This design was run with modified .lib files in place of the original ASAP7 PDK's. Gate delays, capacitances and power were changed (see the excerpt below), so these are not the results of the original ASAP7. The PDK's .lef, .gds and wire RC files are unchanged.

File: src/rtl/regfile_wb_arb.sv
// regfile_wb_arb: shares the integer register file's single write port between
// three writeback requesters (0 = ALU, 1 = load unit, 2 = CSR/mul-div).
// A request is accepted over valid/ready and issued to the file one cycle later;
// the registered write doubles as the forwarding bus.
//
// Optional build macro: WB_ARB_RR_EN
//   undefined : fixed priority 0 > 1 > 2 with starvation promotion
//   defined   : round-robin priority driven by rr_ptr
//
// Writes to x0 are acknowledged immediately, never issued, and never compete.

module regfile_wb_arb #(
   parameter int unsigned STARVE_MAX = 7
) (
   input  logic        clk,
   input  logic        rst,
   input  logic [2:0]  req_valid,
   input  logic [14:0] req_addr,
   input  logic [95:0] req_data,
   output logic [2:0]  req_ready,
   output logic        wr_en,
   output logic [4:0]  wr_addr,
   output logic [31:0] wr_data,
   output logic        fwd_valid,
   output logic [4:0]  fwd_addr,
   output logic [31:0] fwd_data,
   output logic [15:0] conflict_cnt
);

   logic [2:0]  live;
   logic [2:0]  zero_req;
   logic [2:0]  grant;
   logic        any_grant;
   logic        multi_live;
   logic [4:0]  sel_addr;
   logic [31:0] sel_data;

   // Split requests into live writes and x0 writes.
   always_comb begin
      live     = '0;
      zero_req = '0;
      for (int i = 0; i < 3; i++) begin
         live[i]     = req_valid[i] && (req_addr[5*i +: 5] != 5'd0);
         zero_req[i] = req_valid[i] && (req_addr[5*i +: 5] == 5'd0);
      end
   end

   assign multi_live = (live[0] & live[1]) | (live[0] & live[2]) | (live[1] & live[2]);

`ifdef WB_ARB_RR_EN

   logic [1:0] rr_ptr;

   // Round-robin pick: first live requester starting at rr_ptr.
   always_comb begin
      int idx;
      grant = '0;
      idx   = 0;
      for (int k = 0; k < 3; k++) begin
         idx = (int'(rr_ptr) + k) % 3;
         if ((grant == 3'b000) && live[idx]) begin
            grant[idx] = 1'b1;
         end
      end
   end

   // Pointer moves just past the last live grant and holds otherwise.
   always_ff @(posedge clk) begin
      if (rst) begin
         rr_ptr <= 2'd0;
      end else begin
         case (grant)
            3'b001:  rr_ptr <= 2'd1;
            3'b010:  rr_ptr <= 2'd2;
            3'b100:  rr_ptr <= 2'd0;
            default: rr_ptr <= rr_ptr;
         endcase
      end
   end

`else

   localparam logic [3:0] STARVE_LIM = 4'(STARVE_MAX);

   logic [3:0] wait_q [3];
   logic [2:0] starved;

   // Starved requesters outrank everyone; ties and the normal case go lowest index first.
   always_comb begin
      for (int i = 0; i < 3; i++) begin
         starved[i] = live[i] && (wait_q[i] == STARVE_LIM);
      end
      grant = '0;
      if (starved != 3'b000) begin
         if (starved[0])      grant = 3'b001;
         else if (starved[1]) grant = 3'b010;
         else                 grant = 3'b100;
      end else begin
         if (live[0])         grant = 3'b001;
         else if (live[1])    grant = 3'b010;
         else if (live[2])    grant = 3'b100;
      end
   end

   // Per-requester wait counters: count blocked cycles, clear on grant or idle.
   always_ff @(posedge clk) begin
      if (rst) begin
         for (int i = 0; i < 3; i++) wait_q[i] <= 4'd0;
      end else begin
         for (int i = 0; i < 3; i++) begin
            if (!live[i] || grant[i]) begin
               wait_q[i] <= 4'd0;
            end else if (wait_q[i] != STARVE_LIM) begin
               wait_q[i] <= wait_q[i] + 4'd1;
            end
         end
      end
   end

`endif

   assign any_grant = |grant;

   // Mux the granted requester's address and data.
   always_comb begin
      sel_addr = '0;
      sel_data = '0;
      for (int i = 0; i < 3; i++) begin
         if (grant[i]) begin
            sel_addr = req_addr[5*i +: 5];
            sel_data = req_data[32*i +: 32];
         end
      end
   end

   // Nothing is accepted while reset is held.
   assign req_ready = rst ? 3'b000 : (zero_req | grant);

   // Register the granted write; address and data hold when idle.
   always_ff @(posedge clk) begin
      if (rst) begin
         wr_en   <= 1'b0;
         wr_addr <= '0;
         wr_data <= '0;
      end else begin
         wr_en <= any_grant;
         if (any_grant) begin
            wr_addr <= sel_addr;
            wr_data <= sel_data;
         end
      end
   end

   // Saturating count of cycles with two or more live requests.
   always_ff @(posedge clk) begin
      if (rst) begin
         conflict_cnt <= '0;
      end else if (multi_live && (conflict_cnt != 16'hFFFF)) begin
         conflict_cnt <= conflict_cnt + 16'd1;
      end
   end

   assign fwd_valid = wr_en;
   assign fwd_addr  = wr_addr;
   assign fwd_data  = wr_data;

endmodule
File: config.mk
export PLATFORM = asap7
export DESIGN_NAME = regfile_wb_arb
export DESIGN_NICKNAME = d
export VERILOG_FILES = /design/src/rtl/regfile_wb_arb.sv
export SDC_FILE = /design/constraint.sdc
export NUM_CORES = 1
export LEC_CHECK = 0
export BUFFER_PORTS_ARGS = -buffer_cell BUFx4_ASAP7_75t_R
export CORE_MARGIN = 1.2
export CORE_UTILIZATION = 43
export CORNER = TC
export DETAILED_ROUTE_END_ITERATION = 10
export GPL_ROUTABILITY_DRIVEN = 1
export GPL_TIMING_DRIVEN = 0
export PLACE_DENSITY_LB_ADDON = 0.12
export SYNTH_ARGS = -nofsm -noshare
export SYNTH_HDL_FRONTEND = slang
export SYNTH_SLANG_ARGS = --single-unit
export TC_NLDM_LIB_FILES = /design/modified/asap7sc7p5t_AO_RVT_TT_nldm_211120.lib /design/modified/asap7sc7p5t_INVBUF_RVT_TT_nldm_220122.lib /design/modified/asap7sc7p5t_OA_RVT_TT_nldm_211120.lib /design/modified/asap7sc7p5t_SIMPLE_RVT_TT_nldm_211120.lib /design/modified/asap7sc7p5t_SEQ_RVT_TT_nldm_220123.lib
export TNS_END_PERCENT = 100
File: constraint.sdc
# times in ps, capacitances in fF
create_clock -name clk -period 280 [get_ports clk]
set_input_delay 28 -clock clk [delete_from_list [all_inputs] [get_ports clk]]
set_output_delay 28 -clock clk [all_outputs]
set_load 2 [all_outputs]
File: asap7_excerpts/config.mk
# From asap7/config.mk (excerpt)
# The design's config.mk overrides what is set with ?=.
export DONT_USE_CELLS          = *x1p*_ASAP7* *xp*_ASAP7*
export DONT_USE_CELLS          += SDF* ICG*
export IO_PLACER_H             ?= M4
export IO_PLACER_V             ?= M5
export MIN_ROUTING_LAYER       ?= M2
export MIN_CLK_ROUTING_LAYER   ?= M4
export MAX_ROUTING_LAYER       ?= M7
File: asap7_excerpts/tech.lef
# From asap7/lef/asap7_tech_1x_201209.lef (excerpt)
LAYER M2
  TYPE ROUTING ;
  DIRECTION HORIZONTAL ;
  WIDTH 0.018 ;
  PITCH 0.045 0.036 ;
END M2
LAYER M3
  TYPE ROUTING ;
  DIRECTION VERTICAL ;
  PITCH 0.036 ;
  WIDTH 0.018 ;
END M3
LAYER M4
  TYPE ROUTING ;
  DIRECTION HORIZONTAL ;
  PITCH 0.048 ;
  WIDTH 0.024 ;
END M4
LAYER M5
  TYPE ROUTING ;
  DIRECTION VERTICAL ;
  PITCH 0.048 ;
  WIDTH 0.024 ;
END M5
LAYER M6
  TYPE ROUTING ;
  DIRECTION HORIZONTAL ;
  PITCH 0.064 ;
  WIDTH 0.032 ;
END M6
LAYER M7
  TYPE ROUTING ;
  DIRECTION VERTICAL ;
  PITCH 0.064 ;
  WIDTH 0.032 ;
  TYPE ROUTING ;
  DIRECTION VERTICAL ;
END M7
# From asap7/lef/asap7sc7p5t_28_R_1x_220121a.lef (excerpt)
SITE asap7sc7p5t
  CLASS CORE ;
  SIZE 0.054 BY 0.270 ;
END asap7sc7p5t
File: asap7_excerpts/setRC.tcl
# From asap7/setRC.tcl (excerpt)
# Resistance in kohm and capacitance in fF, per um of wire. Final timing uses extracted values instead.
set_layer_rc -layer M2 -resistance 4.62311E-02 -capacitance 1.84542E-01
set_layer_rc -layer M3 -resistance 3.63251E-02 -capacitance 1.53955E-01
set_layer_rc -layer M4 -resistance 2.03083E-02 -capacitance 1.89434E-01
set_layer_rc -layer M5 -resistance 1.93005E-02 -capacitance 1.71593E-01
set_layer_rc -layer M6 -resistance 1.18619E-02 -capacitance 1.76146E-01
set_layer_rc -layer M7 -resistance 1.25311E-02 -capacitance 1.47030E-01
set_wire_rc -signal -resistance 3.23151E-02 -capacitance 1.73323E-01
set_wire_rc -clock -resistance 5.13971E-02 -capacitance 1.44549E-01
File: asap7_excerpts/modified/cells.lib
/* modified .lib: these are not the original PDK's values */
/* Excerpt of the modified library that the flow read. Cells: for some kinds of gate, the type with
   the most total area after synthesis of run 1. It also covers part of the worst setup path after
   layout of run 1. Some of that path's arcs have their delay table, with only the index points near
   the path's slews and loads. Of an arc's conditions, only those that set its delay on the path are
   kept. The other tables are samples, cut to their first index points. Units and nominal
   conditions, the same in each file, are given once. Other cells, attributes and tables are
   omitted. */
/* /design/modified/asap7sc7p5t_AO_RVT_TT_nldm_211120.lib (modified) */
library (asap7sc7p5t_AO_RVT_TT_nldm_211120) {
  delay_model : table_lookup;
  capacitive_load_unit (1,ff);
  leakage_power_unit : "1pW";
  time_unit : "1ps";
  voltage_unit : "1V";
  nom_voltage : 0.7;
  lu_table_template (delay_template_7x7_x1) {
    variable_1 : input_net_transition;
    variable_2 : total_output_net_capacitance;
  }
  power_lut_template (power_template_7x7_x1) {
    variable_1 : input_transition_time;
    variable_2 : total_output_net_capacitance;
  }
  cell (AO222x2_ASAP7_75t_R) {
    area : 0.17496;
    leakage_power () {
      value : 404.045;
    }
    pin (Y) {
      direction : output;
      function : "(A1 * A2) + (B1 * B2) + (C1 * C2)";
      internal_power () {
        related_pin : "C2";
        when : "(!A1 * !A2 * !B1 * !B2 * C1)";
        rise_power (power_template_7x7_x1) {
          index_1 ("5, 10, 20");
          index_2 ("1.44, 2.88, 5.76");
          values ( \
            "0.241952, 0.252418, 0.264361", \
            "0.238943, 0.248925, 0.26065", \
            "0.226937, 0.234134, 0.243661" \
          );
        }
      }
    }
    pin (A1) {
      direction : input;
      capacitance : 0.498643;
    }
    pin (A2) {
      direction : input;
      capacitance : 0.468346;
    }
    pin (B1) {
      direction : input;
      capacitance : 0.495402;
    }
    pin (B2) {
      direction : input;
      capacitance : 0.454132;
    }
    pin (C1) {
      direction : input;
      capacitance : 0.536121;
    }
    pin (C2) {
      direction : input;
      capacitance : 0.496666;
    }
  }
  cell (AOI211x1_ASAP7_75t_R) {
    area : 0.17496;
    pin (Y) {
      direction : output;
      function : "(!A1 * !B * !C) + (!A2 * !B * !C)";
      timing () {
        related_pin : "C";
        timing_sense : negative_unate;
        timing_type : combinational;
        when : "(!A1 * A2 * !B)";
        cell_fall (delay_template_7x7_x1) {
          index_1 ("10, 20, 40");
          index_2 ("0.72, 1.44, 2.88");
          values ( \
            "11.0764, 13.9836, 19.7636", \
            "14.3948, 18.0359, 23.9453", \
            "19.0078, 23.9761, 31.6651" \
          );
        }
      }
    }
    pin (A1) {
      direction : input;
      capacitance : 0.74743;
    }
    pin (A2) {
      direction : input;
      capacitance : 0.823603;
    }
    pin (B) {
      direction : input;
      capacitance : 0.801412;
    }
    pin (C) {
      direction : input;
      capacitance : 0.877413;
    }
  }
}
/* /design/modified/asap7sc7p5t_INVBUF_RVT_TT_nldm_220122.lib (modified) */
library (asap7sc7p5t_INVBUF_RVT_TT_nldm_211120) {
  lu_table_template (delay_template_7x7_x1) {
    variable_1 : input_net_transition;
    variable_2 : total_output_net_capacitance;
  }
  power_lut_template (power_template_7x7_x1) {
    variable_1 : input_transition_time;
    variable_2 : total_output_net_capacitance;
  }
  cell (BUFx2_ASAP7_75t_R) {
    area : 0.0729;
    leakage_power () {
      value : 223.739;
    }
    pin (Y) {
      direction : output;
      function : "A";
      internal_power () {
        related_pin : "A";
        rise_power (power_template_7x7_x1) {
          index_1 ("5, 10");
          index_2 ("1.44, 2.88, 5.76");
          values ( \
            "0.224193, 0.234914, 0.244596", \
            "0.219491, 0.229322, 0.240286" \
          );
        }
      }
    }
    pin (A) {
      direction : input;
      capacitance : 0.523593;
    }
  }
  cell (BUFx3_ASAP7_75t_R) {
    area : 0.08748;
    pin (Y) {
      direction : output;
      function : "A";
      timing () {
        related_pin : "A";
        timing_sense : positive_unate;
        timing_type : combinational;
        cell_fall (delay_template_7x7_x1) {
          index_1 ("20, 40");
          index_2 ("1.44, 2.88");
          values ( \
            "25.5461, 28.1142", \
            "32.7452, 35.4468" \
          );
        }
      }
    }
    pin (A) {
      direction : input;
      capacitance : 0.616998;
    }
  }
  cell (BUFx6f_ASAP7_75t_R) {
    area : 0.1458;
    pin (Y) {
      direction : output;
      function : "A";
      timing () {
        related_pin : "A";
        timing_sense : positive_unate;
        timing_type : combinational;
        cell_fall (delay_template_7x7_x1) {
          index_1 ("5, 10, 20, 40");
          index_2 ("2.88, 5.76, 11.52");
          values ( \
            "18.3927, 21.001, 25.3624", \
            "20.5155, 23.126, 27.4962", \
            "24.6621, 27.2355, 31.6062", \
            "31.6375, 34.3387, 38.8612" \
          );
        }
      }
    }
    pin (A) {
      direction : input;
      capacitance : 1.17881;
    }
  }
  cell (INVx1_ASAP7_75t_R) {
    area : 0.04374;
    leakage_power () {
      value : 66.5064;
    }
    pin (Y) {
      direction : output;
      function : "!A";
      timing () {
        related_pin : "A";
        timing_sense : negative_unate;
        timing_type : combinational;
        cell_rise (delay_template_7x7_x1) {
          index_1 ("5, 10, 20");
          index_2 ("0.72, 1.44, 2.88");
          values ( \
            "6.35458, 9.05395, 14.3295", \
            "8.00341, 10.6866, 15.9279", \
            "10.6657, 14.0471, 19.4714" \
          );
        }
      }
    }
    pin (A) {
      direction : input;
      capacitance : 0.613729;
    }
  }
}
/* /design/modified/asap7sc7p5t_OA_RVT_TT_nldm_211120.lib (modified) */
library (asap7sc7p5t_OA_RVT_TT_nldm_211120) {
  lu_table_template (delay_template_7x7_x1) {
    variable_1 : input_net_transition;
    variable_2 : total_output_net_capacitance;
  }
  cell (OA211x2_ASAP7_75t_R) {
    area : 0.11664;
    leakage_power () {
      value : 308.97;
    }
    pin (Y) {
      direction : output;
      function : "(A1 * B * C) + (A2 * B * C)";
      timing () {
        related_pin : "A1";
        timing_sense : positive_unate;
        timing_type : combinational;
        cell_fall (delay_template_7x7_x1) {
          index_1 ("5, 10");
          index_2 ("1.44, 2.88, 5.76");
          values ( \
            "34.8632, 39.2209, 46.2332", \
            "36.1941, 40.5192, 47.5098" \
          );
        }
      }
    }
    pin (A1) {
      direction : input;
      capacitance : 0.405116;
    }
    pin (A2) {
      direction : input;
      capacitance : 0.429034;
    }
    pin (B) {
      direction : input;
      capacitance : 0.326864;
    }
    pin (C) {
      direction : input;
      capacitance : 0.335697;
    }
  }
}
/* /design/modified/asap7sc7p5t_SIMPLE_RVT_TT_nldm_211120.lib (modified) */
library (asap7sc7p5t_SIMPLE_RVT_TT_nldm_211120) {
  lu_table_template (delay_template_7x7_x1) {
    variable_1 : input_net_transition;
    variable_2 : total_output_net_capacitance;
  }
  cell (AND3x1_ASAP7_75t_R) {
    area : 0.08748;
    leakage_power () {
      value : 150.132;
    }
    pin (Y) {
      direction : output;
      function : "(A * B * C)";
    }
    pin (A) {
      direction : input;
      capacitance : 0.442316;
    }
    pin (B) {
      direction : input;
      capacitance : 0.414761;
    }
    pin (C) {
      direction : input;
      capacitance : 0.414217;
    }
  }
  cell (AND4x2_ASAP7_75t_R) {
    area : 0.11664;
    pin (Y) {
      direction : output;
      function : "(A * B * C * D)";
      timing () {
        related_pin : "A";
        timing_sense : positive_unate;
        timing_type : combinational;
        cell_rise (delay_template_7x7_x1) {
          index_1 ("10, 20, 40");
          index_2 ("1.44, 2.88");
          values ( \
            "33.7858, 38.5448", \
            "36.3414, 41.0881", \
            "42.2259, 46.9299" \
          );
        }
      }
    }
    pin (A) {
      direction : input;
      capacitance : 0.445577;
    }
    pin (B) {
      direction : input;
      capacitance : 0.413366;
    }
    pin (C) {
      direction : input;
      capacitance : 0.411512;
    }
    pin (D) {
      direction : input;
      capacitance : 0.424362;
    }
  }
  cell (NAND2x1_ASAP7_75t_R) {
    area : 0.08748;
    leakage_power () {
      value : 185.208;
    }
    pin (Y) {
      direction : output;
      function : "(!A) + (!B)";
      timing () {
        related_pin : "A";
        timing_sense : negative_unate;
        timing_type : combinational;
        cell_rise (delay_template_7x7_x1) {
          index_1 ("5, 10, 20");
          index_2 ("0.72, 1.44, 2.88");
          values ( \
            "8.19791, 10.5396, 15.107", \
            "9.55307, 11.9717, 16.5238", \
            "12.4431, 14.8161, 19.4246" \
          );
        }
      }
    }
    pin (A) {
      direction : input;
      capacitance : 0.782245;
    }
    pin (B) {
      direction : input;
      capacitance : 0.782361;
    }
  }
  cell (NOR3x1_ASAP7_75t_R) {
    area : 0.16038;
    leakage_power () {
      value : 150.834;
    }
    pin (Y) {
      direction : output;
      function : "(!A * !B * !C)";
      timing () {
        related_pin : "B";
        timing_sense : negative_unate;
        timing_type : combinational;
        cell_rise (delay_template_7x7_x1) {
          index_1 ("20, 40");
          index_2 ("0.72, 1.44");
          values ( \
            "16.8485, 20.3404", \
            "20.3455, 24.5622" \
          );
        }
      }
    }
    pin (A) {
      direction : input;
      capacitance : 0.894771;
    }
    pin (B) {
      direction : input;
      capacitance : 0.869183;
    }
    pin (C) {
      direction : input;
      capacitance : 0.839936;
    }
  }
  cell (OR3x1_ASAP7_75t_R) {
    area : 0.08748;
    leakage_power () {
      value : 133.362;
    }
    pin (Y) {
      direction : output;
      function : "(A) + (B) + (C)";
      timing () {
        related_pin : "A";
        timing_sense : positive_unate;
        timing_type : combinational;
        cell_rise (delay_template_7x7_x1) {
          index_1 ("5, 10, 20");
          index_2 ("0.72, 1.44, 2.88");
          values ( \
            "12.7725, 15.7104, 21.2935", \
            "14.3812, 17.3135, 22.9054", \
            "17.1412, 20.0806, 25.6787" \
          );
        }
      }
    }
    pin (A) {
      direction : input;
      capacitance : 0.437717;
    }
    pin (B) {
      direction : input;
      capacitance : 0.409266;
    }
    pin (C) {
      direction : input;
      capacitance : 0.409478;
    }
  }
  cell (XNOR2x2_ASAP7_75t_R) {
    area : 0.16038;
    leakage_power () {
      value : 286.21;
    }
    pin (Y) {
      direction : output;
      function : "(A * B) + (!A * !B)";
      timing () {
        related_pin : "A";
        timing_sense : positive_unate;
        timing_type : combinational;
        when : "B";
        cell_rise (delay_template_7x7_x1) {
          index_1 ("5, 10");
          index_2 ("1.44, 2.88, 5.76");
          values ( \
            "23.6847, 27.6819, 34.5462", \
            "24.9335, 28.9302, 35.7959" \
          );
        }
      }
    }
    pin (A) {
      direction : input;
      capacitance : 0.778124;
    }
    pin (B) {
      direction : input;
      capacitance : 0.752278;
    }
  }
}
/* /design/modified/asap7sc7p5t_SEQ_RVT_TT_nldm_220123.lib (modified) */
library (asap7sc7p5t_SEQ_RVT_TT_nldm_220123) {
  lu_table_template (delay_template_7x7) {
    variable_1 : input_net_transition;
    variable_2 : total_output_net_capacitance;
  }
  power_lut_template (passive_power_template_7x1) {
    variable_1 : input_transition_time;
  }
  cell (DFFHQNx1_ASAP7_75t_R) {
    area : 0.2916;
    leakage_power () {
      value : 372.174;
    }
    pin (QN) {
      direction : output;
      function : "IQN";
      timing () {
        related_pin : "CLK";
        timing_sense : non_unate;
        timing_type : rising_edge;
        cell_fall (delay_template_7x7) {
          index_1 ("20, 40, 80");
          index_2 ("1.44, 2.88");
          values ( \
            "36.1656, 41.5703", \
            "39.8248, 45.2284", \
            "44.8535, 50.2601" \
          );
        }
      }
    }
    pin (CLK) {
      direction : input;
      capacitance : 0.474736;
      internal_power () {
        when : "(!D * !QN)";
        fall_power (passive_power_template_7x1) {
          index_1 ("5, 10, 20");
          values ( \
            "0.568099, 0.564701, 0.558861" \
          );
        }
      }
    }
    pin (D) {
      direction : input;
      capacitance : 0.558822;
    }
    ff (IQN,IQNN) {
      clocked_on : "CLK";
      next_state : "!D";
    }
  }
}
(results with the modified .lib)
* Cells and area after synthesis of run 1, for the excerpt's cell types
** Cells by type
- DFFHQNx1 :: count 66, area 19.246 um2
- AO222x2 :: count 34, area 5.949 um2
- BUFx2 :: count 77, area 5.613 um2
- INVx1 :: count 65, area 2.843 um2
- AND3x1 :: count 17, area 1.487 um2
- NAND2x1 :: count 14, area 1.225 um2
- OA211x2 :: count 9, area 1.050 um2
- NOR3x1 :: count 5, area 0.802 um2
- OR3x1 :: count 8, area 0.700 um2
- BUFx3 :: count 4, area 0.350 um2
- XNOR2x2 :: count 2, area 0.321 um2
- BUFx6f :: count 2, area 0.292 um2
- AOI211x1 :: count 1, area 0.175 um2
- types not in the excerpt (18) :: count 109, area 11.912 um2
- total :: count 413, area 51.963 um2

* Worst setup path after layout of run 1, arc by arc
Loads are pin plus wire capacitance. Wire resistance can move a delay away from a plain table lookup.
** Launch
- Path type :: register -> output
- Clock arrival at the launching flip-flop :: 73.4 ps
** Arc by arc
- DFFHQNx1 :: timing arc CLK -> QN, transitions rise -> fall, input wire delay 0.0 ps, slew at the input 24.7 ps, output load 2.34 fF, cell delay 40.3 ps
- NOR3x1 :: timing arc B -> Y, transitions fall -> rise, input wire delay 0.2 ps, slew at the input 20.9 ps, output load 1.43 fF, cell delay 20.4 ps
- AND4x2 :: timing arc A -> Y, transitions rise -> rise, input wire delay 0.2 ps, slew at the input 23.7 ps, output load 2.72 fF, cell delay 41.4 ps
- AOI211x1 :: timing arc C -> Y, transitions rise -> fall, input wire delay 0.5 ps, slew at the input 23.0 ps, output load 1.39 fF, cell delay 18.6 ps
- BUFx3 :: timing arc A -> Y, transitions fall -> fall, input wire delay 0.1 ps, slew at the input 36.0 ps, output load 1.28 fF, cell delay 31.0 ps
- OA211x2 :: timing arc A1 -> Y, transitions fall -> fall, input wire delay 0.1 ps, slew at the input 9.9 ps, output load 1.25 fF, cell delay 35.6 ps
- BUFx6f :: timing arc A -> Y, transitions fall -> fall, input wire delay 0.1 ps, slew at the input 16.0 ps, output load 2.55 fF, cell delay 22.6 ps
** End of the path
- Data arrival time :: 285.0 ps
- Required time :: 252.0 ps
- Path slack :: -33.0 ps

(results with the modified .lib)
==> results of run 1 <==
worst max-delay path, delay by kind of cell (launching register included):
kind            cells  cell delay [ps]
buf+inv             2               54
compound gates      2               54
flops               1               40
simple gates        2               62
layer usage:
layer	global-route usage, %	vias to the layer above	part of all wire (%)
M4	4.284	128	12
M5	5.888	0	7.5
M3	20.31	441	46
M2	22.31	2736	35
M7	0	-	0
M1	-	2057	-
M6	0	0	0
worst min path at each step:
stage          slack, ps  cells past startpoint       startpoint               to
2_1_floorplan         29                      1              rst        fwd_valid
3_3_place_gp          41                      1  conflict_cnt[9]  conflict_cnt[9]
3_5_place_dp          42                      1  conflict_cnt[9]  conflict_cnt[9]
4_1_cts                3                      2     req_data[47]     fwd_data[15]
5_1_grt             -0.4                      2     req_data[37]      fwd_data[5]
6_report               4                      2     req_data[39]      fwd_data[7]
stage by stage:
step | util (%) | hold WS, ps | instance area (um2)
3_3_place_gp | 64.34 | 40.90 | 75.80
6_report | 72.48 | 4.067 | 85.38
2_1_floorplan | - | 29.37 | 52.04
5_1_grt | 72.48 | -0.3803 | 85.38
3_5_place_dp | 64.34 | 41.67 | 75.80
4_1_cts | 69.21 | 2.523 | 81.53
kinds of logic (layout without fill, tap and decap cells):
group	after synthesis	count (layout)	synth area share, %
and+or+nand+nor	80	80	14.90
DFF	66	66	37.04
buffers and inverters	148	445	17.51
xor gates and xnor gates	3	3	0.9259
AOI/OAI and AO/OA	116	116	29.63
cell type report:
class                           instances  area, um2  share of cell area (%)
Buffer                                 77      6.751                   7.906
Clock buffer                           15      1.356                   1.588
Multi-Input combinational cell        199      24.33                   28.50
Inverter                               65      2.843                   3.330
Timing Repair Buffer                  288      28.52                   33.40
Tap cell                               80      2.333                   2.732
Sequential cell                        66      19.25                   22.54
timing repair:
action                                 CTS  global route
setup endpoints to repair               49            46
gates resized for setup                 47            16
endpoints found under the hold margin    2            28
gates cloned                             3             4
pin swaps                               54            10
hold buffers                             1            39
setup buffers                           28             5
state kept, by name, summed over array words and instances, names as in the netlist:
| register | flops |
|---|---|
| fwd_valid | 1 |
| wait_q | 12 |
| fwd_data | 32 |
| conflict_cnt | 16 |
| fwd_addr | 5 |
where the power goes:
part | internal (mW) | switching (mW)
clock | 0.101 | 0.0951
sequential | 0.293 | 0.00467
combinational | 0.186 | 0.0828
layout by cell type (no fill, tap or decap), types with 9 or more instances in the layout:
| cell type | instances |
|---|---|
| BUFx4 | 216 |
| BUFx2 | 110 |
| DFFHQNx1 | 66 |
| INVx1 | 65 |
| AO32x1 | 40 |
| AO222x2 | 34 |
| BUFx3 | 26 |
| BUFx6f | 25 |
| AND3x1 | 16 |
| NAND2x1 | 14 |
| AO21x1 | 13 |
| AND2x2 | 9 |
| OA211x2 | 9 |
==> impl_metrics.ini, run 1 <==
[run_status]
outcome = finished with violations
violations = negative setup slack

[cts]
ctsHtreeMaxLevel = 3
clk_pin_slew_ps = 25
cts_max_path_buffers = 2
cts_tree = done
cts_root_buffer = BUFx4
numCtsBuffers = 9
cts_sinks = 66
clk_latency_ps = 73

[synthesis]
syn_area_per_cell_um2 = 0.1258
synth_top_cell_area_share_pct = 37.04
synthTopCellsByArea = DFFHQNx1 37%, AO222x2 11%, BUFx2 11%
synth_ff_type = DFFHQNx1
yosys-top-cells-count = 77 x BUFx2, 66 x DFFHQNx1, 65 x INVx1, 40 x AO32x1, 34 x AO222x2
ys_types = 31
syn_nets = 529
synth_cells = 413
synth_seq_cells = 66
yosysWarningCount = 1
synthMostInstantiatedCell = BUFx2
synth_largest_area_cell = DFFHQNx1
synth_area_um2 = 51.96
ys_seq_area_share_pct = 37.04
synthArstFlopShare_pct = 0

[setup_path]
crit_path_end_kind = output pin
crit_chain = NOR3x1 > AND4x2 > AOI211x1 > BUFx3 > OA211x2 > BUFx6f
crit_arrival_ps = 285
r2r_slack_ps = -10
worstSetupStartpointType = register
r2r-end = fwd_data[31]
cp-endpoint = req_ready[2]
critPathKind = reg2out
cpMaxStageDelayCell = AND4x2
required_ps = 252
critPathMaxStageDelay_ps = 41
r2r_cells = 8
critical_path.startpoint = wait_q[1][1]
rr_startpoint = wait_q[1][1]
crit_path_max_fanout = 2

[die]
fp.coreArea_um2 = 117.8
ios = 211
die_w_um = 13.39
die_h_um = 13.39
die_area_um2 = 179.3
start_util_pct = 44.11
rows = 40

[placed_design]
place_congestion = 0.5410
dp_cells = 703
place_hpwl_mm = 1.253
pre_cts_slack_ps = -70.34
port_buffers = 210

[routing]
route.m3.wl_um = 776
first_pass_iters = 4
wl_m4_um = 203
drc = 0
wl_m2_um = 585
viasPerCell = 6.787
drtIter0Drc = 152
drt_wl_total_mm = 1.692
vias = 5362
route.detailed.wl_per_inst_um = 2.142
ant_nets = 0

[cells_and_area]
stdcell_count = 790
diodes = 0
area_delta_synth_final_pct = 64.31
fin_nets = 822
final_layout_size_suffix_gt1_share_pct = 64.08
fill_cells = 622

[min_path]
min_path_type = in2reg

[power_and_ir_drop]
vdd_ir_drop_max_uv = 5922
p_leak_nw = 152.3
powerDensity_nw_per_um2 = 8931
total_power_uw = 762.5

[sta]
final-setup-viol-count = 36
fin_crit_sh_pct = 111.8
hold_viol_final = 0
timing.final.max_slew_violations = 0
fin_ws_ps = -32.95
tns_ps = -272.4
rsz0062_at_grt = yes
clock-skew-final_ps = 4.567
slew_headroom_pct = 85.03
final.min_clock_period_ps = 313.0
clock.fmax_ghz = 3.195
tightest_slew_ps = 47.90

[grt]
grt_pass1_wl_mm = 2.462
overflow = 0
grt_pass1_vias = 4916
grt_util_all_layers_pct = 10.73
grt_start_max_net_pins = 11

[job]
maxCapViolations = 0
(Power assumes the default switching activity.)
==> inputs of run 2 (changes only) <==
--- a/config.mk
+++ b/config.mk
@@ -8,5 +8,5 @@
 export BUFFER_PORTS_ARGS = -buffer_cell BUFx4_ASAP7_75t_R
 export CORE_MARGIN = 1.2
-export CORE_UTILIZATION = 43
+export CORE_UTILIZATION = 47
 export CORNER = TC
 export DETAILED_ROUTE_END_ITERATION = 10
@@ -14,4 +14,5 @@
 export GPL_TIMING_DRIVEN = 0
 export PLACE_DENSITY_LB_ADDON = 0.12
+export RECOVER_POWER = 50
 export SYNTH_ARGS = -nofsm -noshare
 export SYNTH_HDL_FRONTEND = slang
==> constraint.sdc (replaced) <==
# times in ps, capacitances in fF
create_clock -name clk -period 305 [get_ports clk]
set_input_delay 30.5 -clock clk [delete_from_list [all_inputs] [get_ports clk]]
set_output_delay 30.5 -clock clk [all_outputs]
set_load 0.5 [all_outputs]
(results with the modified .lib)
==> run 2 against run 1 <==
  * The flow still finishes with violations (negative setup slack)
  * Core utilization increased by 6.8 points
  * Register-to-register slack improved by 16 ps
  * Clock skew rose by 0.97 ps
  * Worst hold slack improved by 2.9 ps
  * Largest power group unchanged
  * Sequential share of layout area increased by 0.17 points
  * Critical path depth stayed put
  * Global-route usage grew 0.72 points
  * Combinational power shrank 14%
==> impl_metrics.ini, run 2 (same netlist as run 1, synthesis figures left out) <==
[run_status]
outcome = finished with violations
violations = negative setup slack

[setup_path]
cpMaxStageDelayCell = AND4x2
critical_path.startpoint = wait_q[1][0]
path_buf_inv = 2
required_ps = 275
r2r-end = fwd_data[11]
rr_startpoint = wait_q[2][0]
crit_chain = NOR3x1 > AND4x2 > AOI211x1 > BUFx3 > OA211x2 > BUFx6f
cp_num_cells = 6
crit_path_end_kind = output pin
critPathMaxStageDelay_ps = 43
r2r_slack_ps = 6
worstSetupStartpointType = register
crit_path_max_fanout = 3
cp-endpoint = req_ready[2]
critPathKind = reg2out
r2r_cells = 7
crit_arrival_ps = 289
crit_family = simple AND/OR/NAND/NOR gates

[sta]
clock-skew-final_ps = 5.536
final.min_clock_period_ps = 319.8
fin_ws_ps = -14.82
slew_headroom_pct = 83.86
final-setup-viol-count = 3
rsz0062_at_grt = yes
fin_crit_sh_pct = 104.9
hold_viol_final = 0
timing.final.max_slew_violations = 0
clock.fmax_ghz = 3.127
tightest_slew_ps = 51.66

[die]
ios = 211
die_area_um2 = 166.8
die_h_um = 12.91
start_util_pct = 48.60
rows = 38
die_w_um = 12.91
fp.coreArea_um2 = 106.9

[routing]
viasPerCell = 6.829
drc = 0
ant_nets = 0
first_pass_iters = 4
vias = 5470
drtIter0Drc = 129
route.detailed.wl_per_inst_um = 2.147
drt_wl_total_mm = 1.720

[cts]
cts_sinks = 66
cts_root_buffer = BUFx2
cts_max_path_buffers = 2
numCtsBuffers = 9
cts_tree = done
clk_pin_slew_ps = 35
clk_latency_ps = 74
ctsHtreeMaxLevel = 3

[cells_and_area]
area_delta_synth_final_pct = 63.05
fin_area_um2 = 84.72
largest_reg_flops = 32
fin_nets = 839
final_layout_size_suffix_gt1_share_pct = 64.55
diodes = 0
layout_common_cells = 208 x BUFx4, 147 x BUFx2, 66 x DFFHQNx1, 65 x INVx1, 40 x AO32x1
final_common_cell = BUFx4

[placed_design]
port_buffers = 210
place_congestion = 0.5492
place_area_um2 = 75.61
place_hpwl_mm = 1.277

[power_and_ir_drop]
vdd_ir_drop_max_uv = 3923
powerDensity_nw_per_um2 = 7674
p_leak_nw = 147.1
total_power_uw = 650.2

[min_path]
min_path_type = in2reg

[grt]
grt_pass1_wl_mm = 2.424
grt_util_all_layers_pct = 11.45
overflow = 0
grt_start_max_net_pins = 20
grt_pass1_vias = 4832

[job]
maxCapViolations = 0
[run 2: where the power goes]
group | leakage [nW] | internal [mW] | switching (mW)
combinational | 121 | 0.169 | 0.0618
clock | 1.68 | 0.0616 | 0.0854
sequential | 23.9 | 0.268 | 0.00437
total | 147 | 0.498 | 0.152
[run 2: how the worst min path moves through the flow]
stage,startpoint,to,slack [ps],depth (start not counted)
after floorplan,rst,fwd_valid,32,1
after global placement,conflict_cnt[9],conflict_cnt[9],41,1
after detailed placement,conflict_cnt[9],conflict_cnt[9],42,1
after CTS,req_data[38],fwd_data[6],0.3,2
after global routing,rst,fwd_valid,1,3
final,rst,fwd_valid,7,3
[run 2: timing repair]
item	CTS	global route
pin swaps	10	5
endpoints found under the hold margin	2	34
hold buffers	1	68
cloned	0	2
setup endpoints to repair	35	36
gates resized for setup	11	22
setup buffers	17	6
[run 2: routing by layer]
| layer | part of all wire [%] | track usage [%] | wire [um] |
|---|---|---|---|
| M7 | 0 | 0 | 0 |
| M3 | 47 | 21.37 | 807 |
| M4 | 12 | 3.569 | 203 |
| M2 | 33 | 24.84 | 571 |
| M6 | 0 | 0 | 0 |
| M5 | 8.0 | 6.686 | 137 |
[run 2: layout make-up]
type	instances	area (um2)
Tap cell	76	2.216
Fill cell	496	22.21
Clock buffer	13	1.035
Buffer	79	6.576
Multi-Input combinational cell	199	23.95
Inverter	65	2.843
Sequential cell	66	19.25
Timing Repair Buffer	303	28.85
[run 2: through the flow]
stage | setup slack (ps) | std cells | hold WS [ps] | util (%) | TNS [ps]
2_1_floorplan | 10.51 | 413 | 31.87 | - | 0
3_3_place_gp | -50.19 | 699 | 41.46 | 70.71 | -1458
3_5_place_dp | -52.36 | 699 | 41.57 | 70.71 | -1573
4_1_cts | -15.56 | 726 | 0.3249 | 73.38 | -30.94
5_1_grt | -29.63 | 801 | 1.296 | 79.23 | -78.27
6_report | -14.82 | 801 | 6.920 | 79.23 | -29.34
[run 2: worst reg2reg max path, stage by stage, from the launching register on]
cell      delay, ps
DFFHQNx1         45
NOR2x1           19
AND5x2           47
AOI221x1         33
BUFx3            34
AND2x2           31
BUFx6f           34
AO222x2          52
==> inputs of run 3 (changes only) <==
- SETUP_SLACK_MARGIN: default -> 40.0
- TNS_END_PERCENT: 100 -> 5
(results with the modified .lib)
==> run 3 against run 2 <==
  * The run still ends with negative setup slack unresolved
  * Wire length shrank 0.76%
  * Flip-flop and latch count unchanged
  * Sequential power is essentially flat
  * Clock-buffer cell count unchanged
  * Via count down 0.26%
  * Clock power grew 22%
  * Register-to-register slack got worse by 11 ps
  * Critical endpoint unchanged
  * Largest power group unchanged
==> impl_metrics.ini, run 3 (same netlist as run 1, synthesis figures left out) <==
[cells_and_area]
multi_input_area_um2 = 24.06
fin_area_um2 = 85.15
final_common_cell = BUFx4
largest_reg_flops = 32
diodes = 0
layout_common_cells = 208 x BUFx4, 143 x BUFx2, 66 x DFFHQNx1, 65 x INVx1, 40 x AO32x1
seqCellArea_um2 = 19.25
post-route-util_pct = 79.63
fill_cells = 491
final_layout_size_suffix_gt1_share_pct = 64.50
area_delta_synth_final_pct = 63.86
fin_nets = 835

[grt]
grt_util_all_layers_pct = 11.63
grt_pass1_wl_mm = 2.506
overflow = 0
grt_start_max_net_pins = 12
grt_pass1_vias = 5027

[sta]
final-setup-viol-count = 7
clock.fmax_ghz = 2.958
fin_ws_ps = -33.07
clock-skew-final_ps = 7.893
tns_ps = -72.94
hold_viol_final = 0
final.min_clock_period_ps = 338.1
slew_headroom_pct = 85.57
tightest_slew_ps = 46.18
timing.final.max_slew_violations = 0
fin_crit_sh_pct = 110.8
rsz0062_at_grt = yes

[setup_path]
required_ps = 275
cpMaxStageDelayCell = DFFHQNx1
crit_arrival_ps = 308
crit_path_max_fanout = 3
crit_path_end_kind = output pin
rr_startpoint = conflict_cnt[0]
crit_chain = NOR3x1 > AND4x1 > AOI211x1 > BUFx3 > OA211x2 > BUFx3 > BUFx6f
critPathMaxStageDelay_ps = 40
path_buf_inv = 3
critPathKind = reg2out
worstSetupStartpointType = register
critical_path.startpoint = wait_q[1][0]
crit_top_cell = BUFx3
crit_family = buffers and inverters

[placed_design]
place_hpwl_mm = 1.268
place_congestion = 0.5524
place_area_um2 = 75.67
port_buffers = 210

[run_status]
outcome = finished with violations
violations = negative setup slack

[die]
die_h_um = 12.91
die_area_um2 = 166.8
fp.coreArea_um2 = 106.9
die_w_um = 12.91
rows = 38
ios = 211
start_util_pct = 48.60

[routing]
wl_m4_um = 213
route.detailed.wl_per_inst_um = 2.134
viasPerCell = 6.820
first_pass_iters = 4
ant_nets = 0
drt_wl_total_mm = 1.707
wl_m2_um = 549
drtIter0Drc = 161
drc = 0
route.m3.wl_um = 811
vias = 5456

[min_path]
min_from = rst
min_path_type = in2reg

[job]
maxCapViolations = 0

[cts]
clk_latency_ps = 77
cts_max_path_buffers = 2
clk_pin_slew_ps = 38
ctsHtreeMaxLevel = 3
numCtsBuffers = 9
cts_root_buffer = BUFx2
cts_tree = done
cts_sinks = 66

[power_and_ir_drop]
p_leak_nw = 148.0
powerDensity_nw_per_um2 = 8026
vdd_ir_drop_max_uv = 4011
## run 3: worst paths after layout
path | depth (start not counted) | end | slack [ps]
worst max-delay path | 7 | req_ready[2] | -33
worst min-delay path | 3 | wait_q[1][0] | 8
worst min register to register | 1 | conflict_cnt[9] | 42
worst max register to register | 8 | conflict_cnt[7] | -5
## run 3: layout make-up
type | count | share of cell area (%)
repair buffers | 295 | 33.01
clock buffers | 13 | 1.421
plain buffers | 83 | 8.493
inverters | 65 | 3.339
flip-flops and latches | 66 | 22.60
clock inverters | 3 | 0.2740
multi-input cells | 199 | 28.25
well taps | 76 | 2.603
## run 3: routing by layer
| metal | share of wire [%] | vias up | global-route usage (%) |
|---|---|---|---|
| M1 | - | 2084 | - |
| M2 | 32 | 2762 | 25.03 |
| M3 | 48 | 471 | 23.13 |
| M4 | 12 | 139 | 3.018 |
| M5 | 7.7 | 0 | 5.749 |
| M6 | 0 | 0 | 0 |
| M7 | 0 | - | 0 |
## run 3: report_power, final
part / switching [mW] / internal (mW)
clock: 0.0956 / 0.0847
sequential: 0.00517 / 0.268
combinational: 0.0610 / 0.169
total: 0.162 / 0.521
## run 3: repair_timing
item	CTS	global route
gates resized for setup	26	12
hold endpoints to repair	29	19
hold buffers	43	27
setup endpoints to repair	53	54
setup buffers	13	2
pin swaps	12	37
## run 3: worst reg2reg max path, stage delays in order, from the launching register on
cell      delay (ps)
DFFHQNx1          48
OR5x1             43
BUFx6f            26
OR4x1             33
OA211x2           43
BUFx6f            28
AO21x1            26
OA211x2           40
BUFx6f            21
## run 3: metrics by stage
step	hold slack [ps]	instances	power [mW]	worst slack [ps]
after floorplan	31.87	413	0.3692	10.51
after global placement	40.96	699	0.4830	-49.60
after detailed placement	43.18	699	0.4847	-50.15
after CTS	0.009034	771	0.6714	-32.94
after global routing	3.339	800	0.6993	-46.53
final	8.097	800	0.6834	-33.07
